<file path="config.mk">
export PLATFORM = asap7
export DESIGN_NAME = mux_scan_sel_flat
export DESIGN_NICKNAME = d
export VERILOG_FILES = /design/src/rtl/mux_scan_sel_pkg.sv /design/src/rtl/mux_scan_sel_if.sv /design/src/rtl/mux_scan_sel_prescaler.sv /design/src/rtl/mux_scan_sel.sv /design/src/flat_wrapper.sv
export SDC_FILE = /design/constraint.sdc
export NUM_CORES = 1
export LEC_CHECK = 0
export BUFFER_PORTS_ARGS = -buffer_cell BUFx3_ASAP7_75t_R
export CAP_MARGIN = 20
export CORE_MARGIN = 0.5
export CORE_UTILIZATION = 38
export CORNER = TC
export CTS_CLUSTER_SIZE = 16
export DETAILED_ROUTE_END_ITERATION = 12
export HOLD_SLACK_MARGIN = 3.0
export PLACE_DENSITY = 0.65
export SYNTH_ARGS = -nofsm -noshare
export SYNTH_HDL_FRONTEND = slang
export SYNTH_HIERARCHICAL = 1
export SYNTH_MINIMUM_KEEP_SIZE = 0
export SYNTH_SLANG_ARGS = --single-unit
</file>
<file path="constraint.sdc">
# times in ps, capacitances in fF
create_clock -name clk -period 570 [get_ports clk]
set_clock_uncertainty 5 [all_clocks]
set_input_delay 85.5 -clock clk [delete_from_list [all_inputs] [get_ports clk]]
set_output_delay 85.5 -clock clk [all_outputs]
set_load 5 [all_outputs]
</file>
<file path="src/rtl/mux_scan_sel_pkg.sv">
// Shared types and helpers for the N-channel scanning word selector.
package mux_scan_pkg;

    // Effective operating mode, decoded each cycle from hold/auto_en.
    typedef enum logic [1:0] {
        MODE_MANUAL = 2'd0,
        MODE_AUTO   = 2'd1,
        MODE_HOLD   = 2'd2
    } mode_t;

    // Channel index width; a single channel still needs one bit.
    function automatic int sel_w(input int channels);
        return (channels > 1) ? $clog2(channels) : 1;
    endfunction

endpackage

</file>
<file path="src/rtl/mux_scan_sel_if.sv">
// Data/control bundle between a board top (master) and the selector (slave).
interface mux_scan_sel_if
    import mux_scan_pkg::*;
#(
    parameter int WIDTH    = 4,
    parameter int CHANNELS = 4
) ();
    localparam int SEL_W = sel_w(CHANNELS);

    logic [CHANNELS*WIDTH-1:0] data_in;
    logic [SEL_W-1:0]          sel_in;
    logic                      auto_en;
    logic                      hold;
    logic [WIDTH-1:0]          data_out;
    logic [SEL_W-1:0]          ch_out;
    logic                      ch_change;

    modport master (
        output data_in, sel_in, auto_en, hold,
        input  data_out, ch_out, ch_change
    );

    modport slave (
        input  data_in, sel_in, auto_en, hold,
        output data_out, ch_out, ch_change
    );
endinterface

</file>
<file path="src/rtl/mux_scan_sel_prescaler.sv">
// Free-running divider that flags the last count of every TICK_DIV-edge period.
module tick_prescaler #(
    parameter int TICK_DIV = 50_000_000
) (
    input  logic clk,
    input  logic rst,
    input  logic clr,
    input  logic en,
    output logic tick
);
    localparam int            CW   = $clog2(TICK_DIV + 1);
    localparam logic [CW-1:0] LAST = CW'(TICK_DIV - 1);

    logic [CW-1:0] r_cnt;
    logic          w_last;

    assign w_last = (r_cnt == LAST);
    // A clear on the same edge suppresses the tick so a restart never advances.
    assign tick   = en && !clr && w_last;

    // Count while enabled, wrap on the last value; clear wins over enable.
    always_ff @(posedge clk) begin
        if (rst) begin
            r_cnt <= '0;
        end else if (clr) begin
            r_cnt <= '0;
        end else if (en) begin
            r_cnt <= w_last ? '0 : r_cnt + 1'b1;
        end
    end
endmodule

</file>
<file path="src/rtl/mux_scan_sel.sv">
// Registered N:1 word selector with manual select, timed auto-scan and hold.
module mux_scan_sel
    import mux_scan_pkg::*;
#(
    parameter int WIDTH    = 4,
    parameter int CHANNELS = 4,
    parameter int TICK_DIV = 50_000_000
) (
    input logic           clk,
    input logic           rst,
    mux_scan_sel_if.slave bus
);
    localparam int             SEL_W   = sel_w(CHANNELS);
    localparam logic [SEL_W-1:0] LAST_CH = SEL_W'(CHANNELS - 1);

    logic [CHANNELS-1:0][WIDTH-1:0] w_words;
    mode_t                          w_mode;
    mode_t                          r_state;
    logic                           w_entry;
    logic                           w_tick;
    logic [SEL_W-1:0]               w_ch_next;
    logic [SEL_W-1:0]               r_ch;
    logic [WIDTH-1:0]               r_data;
    logic                           r_chg;

    assign w_words = bus.data_in;

    // Hold overrides auto, auto overrides manual.
    always_comb begin
        w_mode = MODE_MANUAL;
        if (bus.hold)         w_mode = MODE_HOLD;
        else if (bus.auto_en) w_mode = MODE_AUTO;
    end

    // Any cycle entering AUTO restarts the scan period.
    assign w_entry = (w_mode == MODE_AUTO) && (r_state != MODE_AUTO);

    tick_prescaler #(.TICK_DIV(TICK_DIV)) u_presc (
        .clk  (clk),
        .rst  (rst),
        .clr  (w_entry),
        .en   (w_mode == MODE_AUTO),
        .tick (w_tick)
    );

    // Next channel: valid manual request, or round-robin step on a tick.
    always_comb begin
        w_ch_next = r_ch;
        case (w_mode)
            MODE_MANUAL: if (int'(bus.sel_in) < CHANNELS) w_ch_next = bus.sel_in;
            MODE_AUTO:   if (w_tick) w_ch_next = (r_ch == LAST_CH) ? '0 : r_ch + 1'b1;
            default:     w_ch_next = r_ch;
        endcase
    end

    // Output registers: channel, live word and change strobe move together.
    always_ff @(posedge clk) begin
        if (rst) begin
            r_state <= MODE_MANUAL;
            r_ch    <= '0;
            r_data  <= '0;
            r_chg   <= 1'b0;
        end else begin
            r_state <= w_mode;
            if (w_mode != MODE_HOLD) begin
                r_ch   <= w_ch_next;
                r_data <= w_words[w_ch_next];
                r_chg  <= (w_ch_next != r_ch);
            end else begin
                r_chg  <= 1'b0;
            end
        end
    end

    assign bus.data_out  = r_data;
    assign bus.ch_out    = r_ch;
    assign bus.ch_change = r_chg;
endmodule

</file>
<file path="src/flat_wrapper.sv">
// flat-port wrapper written by rule: the top's interface ports become plain ports
module mux_scan_sel_flat import mux_scan_pkg::*;
#(
    parameter int WIDTH    = 4,
    parameter int CHANNELS = 4,
    parameter int TICK_DIV = 50_000_000
)
  (clk, rst, bus_data_in, bus_sel_in, bus_auto_en, bus_hold, bus_data_out, bus_ch_out, bus_ch_change);
  mux_scan_sel_if #(.WIDTH(WIDTH), .CHANNELS(CHANNELS)) bus_i ();
  input logic clk;
  input logic rst;
  input wire logic [$bits(bus_i.data_in)-1:0] bus_data_in;
  input wire logic [$bits(bus_i.sel_in)-1:0] bus_sel_in;
  input wire logic [$bits(bus_i.auto_en)-1:0] bus_auto_en;
  input wire logic [$bits(bus_i.hold)-1:0] bus_hold;
  output wire logic [$bits(bus_i.data_out)-1:0] bus_data_out;
  output wire logic [$bits(bus_i.ch_out)-1:0] bus_ch_out;
  output wire logic [$bits(bus_i.ch_change)-1:0] bus_ch_change;
  assign bus_i.data_in = bus_data_in;
  assign bus_i.sel_in = bus_sel_in;
  assign bus_i.auto_en = bus_auto_en;
  assign bus_i.hold = bus_hold;
  assign bus_data_out = bus_i.data_out;
  assign bus_ch_out = bus_i.ch_out;
  assign bus_ch_change = bus_i.ch_change;
  mux_scan_sel #(.WIDTH(WIDTH), .CHANNELS(CHANNELS), .TICK_DIV(TICK_DIV)) u_core (.clk(clk), .rst(rst), .bus(bus_i));
endmodule
</file>
After elaboration in Yosys (flattened, before gate mapping)
Index checks and enable logic that the tools add are counted.
Widths: inputs -> output; s select.

word-level totals
  register bits after elaboration = 35
  output and inout bits = 7
  word-level logic and storage cells = 30

cells by class
  add/sub/neg operators = 2
  order comparisons = 1
  eq/ne operators = 6
  mux-type cells = 8
  bitwise operators = 1
  reductions and logical operators = 7

operators with widths
  kind                   number
  $add 26x1->26 const B  1
  $eq 26x26->1 const B   1
  $mux 26                1
  $bmux 4 s2             1
  $mux 2                 3
  $mux 4                 1
  $pmux 2 s2             1
  $reduce_or 2->1        2
  $logic_and 1x1->1      3
  $lt 2x3->1 const B     1
  $add 2x1->2 const B    1
  $eq 2x1->1 const B     1
  $eq 2x2->1 const B     1
  $logic_not 2->1        1
  $ne 2x1->1 const B     1
  $ne 2x2->1             1
  $ne 2x2->1 const B     1
  $logic_not 1->1        1
  $mux 1                 1
  $not 1->1              1

Longest topological paths before layout
  word-level depth = 11
  mapped depth = 14
  mapped depth without buffers = 11

By module
The synthesis kept the hierarchy.

by module, submodules not included
  module          times used  cells each  area each (µm²)  seq. area each (µm²)
  tick_prescaler  1           135         18.385           7.582
  mux_scan_sel    1           77          9.739            2.624

Least setup slack after synthesis
No wires, ideal clock.

  path type = input -> register
  start = input bus_hold
  end = register u_core.r_data[1], in the netlist u_core/bus.data_out[1]
  library setup time = 6.8 ps
  arrival = 452.1 ps
  required time = 558.2 ps
  setup slack = 106.1 ps
  stages = 14
  path buffers = 3
  cell sequence = INVx1 > BUFx3 > AND2x2 > INVx1 > OR4x1 > OR3x1 > INVx1 > INVx2 > AO21x1 > BUFx3 > AO22x2 > BUFx6f > AO21x1 > AO222x2

between the ends
  cells in the longest elaborated chain, start to end = 10
  elaborated cells on any way between the ends = 12
  classes of those cells = 2 x eq/ne; 5 x mux; 5 x reduce/logical

ends and longest elaborated chain
  element                             RTL line                                text
  from (decl)                         flat_wrapper.sv:15                      input wire logic [$bits(bus_i.hold)-1:0] bus_hold;
  $mux 2 (*)                          mux_scan_sel.sv:31                      if (bus.hold) w_mode = MODE_HOLD;
  named net u_core.w_mode[0]          mux_scan_sel.sv:17                      mode_t w_mode;
  $eq 2x1->1 (*)                      mux_scan_sel.sv:36, mux_scan_sel.sv:42
  $logic_and 1x1->1                   mux_scan_sel.sv:36                      assign w_entry = (w_mode == MODE_AUTO) && (r_state != MODE_AUTO);
  $logic_not 1->1                     mux_scan_sel_prescaler.sv:19            assign tick = en && !clr && w_last;
  $logic_and 1x1->1 (*) (2 in a row)  mux_scan_sel_prescaler.sv:19
  named net u_core.w_tick             mux_scan_sel.sv:20                      logic w_tick;
  $mux 2 (*)                          mux_scan_sel.sv:51                      MODE_AUTO: if (w_tick) w_ch_next = (r_ch == LAST_CH) ? '0 : r_ch + 1'b1;
  $pmux 2 s2 (*)                      mux_scan_sel.sv:49                      case (w_mode)
  $bmux 4 s2 (*)                      mux_scan_sel.sv:67                      r_data <= w_words[w_ch_next];
  $mux 4 (not written as such) (*)    mux_scan_sel.sv:67
  to (signal assigned)                mux_scan_sel.sv:67
  to (decl)                           mux_scan_sel.sv:23                      logic [WIDTH-1:0] r_data;

Mark *: on every way through the listed nets, which the timed path passes. The rest lies on a longest branch. The select of a mux whose other input is x is not followed.
A chain may end at the register's enable or synchronous reset.

Worst setup path after layout
  start = register u_core.u_presc.r_cnt[19]
  end = register u_core.r_data[3], in the netlist u_core/bus.data_out[3]

between the ends
  cells in the longest elaborated chain, start to end = 6

ends and longest elaborated chain
  element                       RTL line                      text
  from (decl)                   mux_scan_sel_prescaler.sv:14  logic [CW-1:0] r_cnt;
  from (signal assigned)        mux_scan_sel_prescaler.sv:28  r_cnt <= w_last ? '0 : r_cnt + 1'b1;
  $eq 26x26->1                  mux_scan_sel_prescaler.sv:17  assign w_last = (r_cnt == LAST);
  $logic_and 1x1->1             mux_scan_sel_prescaler.sv:19
  named net u_core.w_tick       mux_scan_sel.sv:20
  $mux 2                        mux_scan_sel.sv:51
  $pmux 2 s2                    mux_scan_sel.sv:49
  $bmux 4 s2                    mux_scan_sel.sv:67
  $mux 4 (not written as such)  mux_scan_sel.sv:67

The timed path passes the listed nets, and every way through them passes these cells. The select of a mux whose other input is x is not followed.

==> flow_results.org <==
** Final layout
- Number of filler instances in the final layout :: 365
- In the final layout, the share of cells above drive strength 1 is 0.368.
- Storage element area :: 10.2 um^2
- Area growth syn-to-layout :: 14.8%
- Layout Utilization :: 0.452
- Non-filler instance count after layout :: 301
- Multi-input gate area :: 15.9 um^2
- 0 antenna diodes ended up in the layout.
- Final #Nets :: 260

** Synth
- After synthesis, the netlist uses 29 different library cells.
- Per-instance average area after synthesis :: 0.133 um^2
- Portion of the post-synthesis area used by sequential elements :: 0.363
- The biggest area contributor in the post-synthesis netlist is DFFHQNx1_ASAP7_75t_R.
- The number of nets in the synthesized netlist is 234.
- Number of standard cells after synthesis :: 212
- Number of synthesized register bits :: 35
- Synth Warn # :: 34
- The cell area that synthesis handed to floorplanning was 28.1 um^2.
- The share of synthesized area in the top cell type comes to 0.363.
- By area the synthesized netlist is led by DFFHQNx1_ASAP7_75t_R 36%, OR4x1_ASAP7_75t_R 6.5%, AOI221x1_ASAP7_75t_R 5.8%.

** Floorplan
- Die area :: 92.2 um^2
- Starting density of the core :: 0.394
- Chip height :: 9.60 um
- The floorplan step defined a core boundary enclosing 71.4 um^2.
- The initialized floorplan defines 31 standard-cell rows.
- During I/O placement, the number of pins put on the boundary was 29.
- Die extent in x :: 9.60 um

** Setup path
- Register-to-register setup slack :: 145 ps
- Arrival @ worst endpoint :: 468 ps
- The worst setup path is captured at a flop.
- In this run the worst path has a maximum fanout of 10.
- Data required time of the worst path :: 613 ps
- Classification of the worst setup path :: reg -> reg
- Type of element launching the critical path :: flop

** Power
- Internal :: 0.000100 W
- Of the total power, the clock network draws 0.300.
- Of the total power, registers draw 0.556.
- The analysis attributes to cell leakage a power of 27.8 nW.
- For this design the total switching power over the nets is 0.0000346 W.
- In this run the power density over the cells is 4180 nW/um^2.
- The share of total power dissipated in combinational logic is 0.144.
- Net switching fraction of the power :: 0.257
- IR drop worst, VDD :: 0.973 mV

** Timing
- The final count of hold timing violations is 0.
- Aggregate negative setup slack :: 0 ps
- Subtracting the final worst setup slack from the clock period gives 425 ps.
- Timing would allow up to 2350 MHz.
- Final slew viol count :: 0
- Hold Slack :: 42.0 ps
- Part of the cycle the worst path needs :: 0.745
- In this run the tightest slew margin relative to its limit is 0.656.
- # setup viols final :: 0
- Setup repair after global routing left no endpoint under its margin.
- Transition time at the pin with the least slew margin :: 110 ps

** Run
- Max-cap check violation count :: 0

** Global route
- Entering global routing, the biggest net connects 16 pins.
- Across every metal layer, demand over resource in global routing totals 0.0636.
- Vias in the first global route :: 1718
- The first global-routing pass estimated 738 um of wire.
- Global routing finished with a remaining overflow of 0.

** Clock network
- Post-CTS repair changed the size of 0 cells.
- Clk sinks :: 35
- After clock tree synthesis, the flow added hold-fix buffers numbering 0.
- Number of H-tree levels :: 2
- TritonCTS created 5 clock buffers.
- The cell sitting at the root of the clock tree is a BUFx2_ASAP7_75t_R.
- After clock tree synthesis, the setup repair step added 0 buffers.
- TritonCTS built the clock tree.
- In this run the deepest clock path goes through 2 buffers.
- CTS clock-pin slew for the worst setup and hold paths :: 32 ps
- Clock latency reported for the late side of the worst-skew pair :: 52 ps

** Drt
- Starting DRT DRC Count :: 30
- Pre-Repair DR Iteration Count :: 2
- After detailed routing, the average wire length per cell comes to 1.47 um.
- Number of nets with antenna violations after detailed routing :: 0
- Per-cell via count in the routed design :: 6.19
- Detailed-route via count :: 1864
- After detailed routing, the number of remaining DRC violations is 0.
- The routed design has 443 um of wire.

** Min path
- The min-delay analysis places its worst path in the category in -> reg.

** Placed design
- After detailed placement, the design holds a cell count of 293.
- After legalization and detailed placement, the total HPWL measured 342 um.
- Placer Congestion :: 0.517
- Buffers placed on the I/O ports in this run total 28.

** Outcome
- Result of the run :: complete, no violations
==> cell usage after synthesis <==
master	n
AND2x2_ASAP7_75t_R	12
NOR2x1_ASAP7_75t_R	4
AND4x1_ASAP7_75t_R	1
OR5x1_ASAP7_75t_R	3
AOI211x1_ASAP7_75t_R	1
INVx2_ASAP7_75t_R	2
DFFHQNx1_ASAP7_75t_R	35
AOI221x1_ASAP7_75t_R	8
NAND2x1_ASAP7_75t_R	10
INVx1_ASAP7_75t_R	24
OA21x2_ASAP7_75t_R	5
OR3x1_ASAP7_75t_R	16
OR2x2_ASAP7_75t_R	8
AOI21x1_ASAP7_75t_R	2
AO31x2_ASAP7_75t_R	2
XNOR2x2_ASAP7_75t_R	3
AO222x2_ASAP7_75t_R	4
NOR3x1_ASAP7_75t_R	1
XOR2x2_ASAP7_75t_R	10
OAI21x1_ASAP7_75t_R	5
AND2x4_ASAP7_75t_R	2
BUFx6f_ASAP7_75t_R	1
AO22x2_ASAP7_75t_R	1
BUFx2_ASAP7_75t_R	5
OA211x2_ASAP7_75t_R	2
OR4x1_ASAP7_75t_R	18
AO21x1_ASAP7_75t_R	11
BUFx3_ASAP7_75t_R	4
AND3x1_ASAP7_75t_R	12
==> logic make-up after synthesis <==
kind of cell | share of synthesized area
buf+inv | 0.0721
flops | 0.363
simple gates | 0.290
xor+xnor | 0.0741
compound gates | 0.201
==> layout make-up <==
class | instances | share of cell area
multi-input combinational | 141 | 0.492
sequential | 35 | 0.316
timing repair buffer | 29 | 0.0786
tap | 62 | 0.0560
inverter | 26 | 0.0361
clock buffer | 8 | 0.0208
==> critical path, cell delays in order (launching register included) <==
cell and delay (ps):
DFFHQNx1_ASAP7_75t_R 69, OR3x1_ASAP7_75t_R 40, OR3x1_ASAP7_75t_R 35, OR4x1_ASAP7_75t_R 39
OR3x1_ASAP7_75t_R 31, INVx1_ASAP7_75t_R 19, INVx2_ASAP7_75t_R 11, AO21x1_ASAP7_75t_R 47
AO22x2_ASAP7_75t_R 55, AO21x1_ASAP7_75t_R 26, AO222x2_ASAP7_75t_R 41
==> power groups by stage <==
stage	registers, W	clock network, W	logic [W]
3_5_place_dp	0.0000782	0	0.0000195
5_1_grt	0.0000750	0.0000434	0.0000203
2_1_floorplan	0.0000778	0	0.0000141
3_3_place_gp	0.0000782	0	0.0000193
4_1_cts	0.0000750	0.0000412	0.0000195
6_report	0.0000750	0.0000405	0.0000194
==> cells in the final DEF, fill, tap and decap left out, types with 8 or more instances in the layout <==
master / synthesis / layout
AND3x1_ASAP7_75t_R: 12 / 12
BUFx3_ASAP7_75t_R: 4 / 29
INVx1_ASAP7_75t_R: 24 / 24
NAND2x1_ASAP7_75t_R: 10 / 10
OR2x2_ASAP7_75t_R: 8 / 8
XOR2x2_ASAP7_75t_R: 10 / 10
AO21x1_ASAP7_75t_R: 11 / 11
AND2x2_ASAP7_75t_R: 12 / 12
OR3x1_ASAP7_75t_R: 16 / 16
OR4x1_ASAP7_75t_R: 18 / 18
DFFHQNx1_ASAP7_75t_R: 35 / 35
AOI221x1_ASAP7_75t_R: 8 / 8
==> flip-flops by register name, summed over array words and instances (netlist names) <==
signal and count:
u_core/u_presc/r_cnt 26, u_core/bus.data_out 4, u_core/bus.ch_out 2, u_core/r_state 2
u_core/bus.ch_change 1
==> path summary, 6_finish.rpt <==
| check | startpoint | to | cells after the start |
|---|---|---|---|
| worst max-delay path | u_core/u_presc/r_cnt[19] | u_core/bus.data_out[3] | 10 |
| worst min-delay path | rst | u_core/bus.ch_out[0] | 2 |
| worst max register to register | u_core/u_presc/r_cnt[19] | u_core/bus.data_out[3] | 10 |
| worst min register to register | u_core/u_presc/r_cnt[25] | u_core/u_presc/r_cnt[25] | 2 |
==> routing by layer <==
layer	wire, um	global-route usage	vias to the layer above
M1	-	-	802
M2	201	0.155	975
M3	202	0.114	62
M4	19	0.0201	25
M5	20	0.0238	0
M6	0	0	0
M7	0	0	-
==> per-stage QoR <==
step	power (W)	area, um^2	setup slack (ps)
2_1_floorplan	0.0000919	28.1	106
3_3_place_gp	0.0000975	31.6	102
3_5_place_dp	0.0000977	31.6	97.2
4_1_cts	0.000136	32.3	143
5_1_grt	0.000139	32.3	131
6_report	0.000135	32.3	145
(Power assumes the default switching activity.)
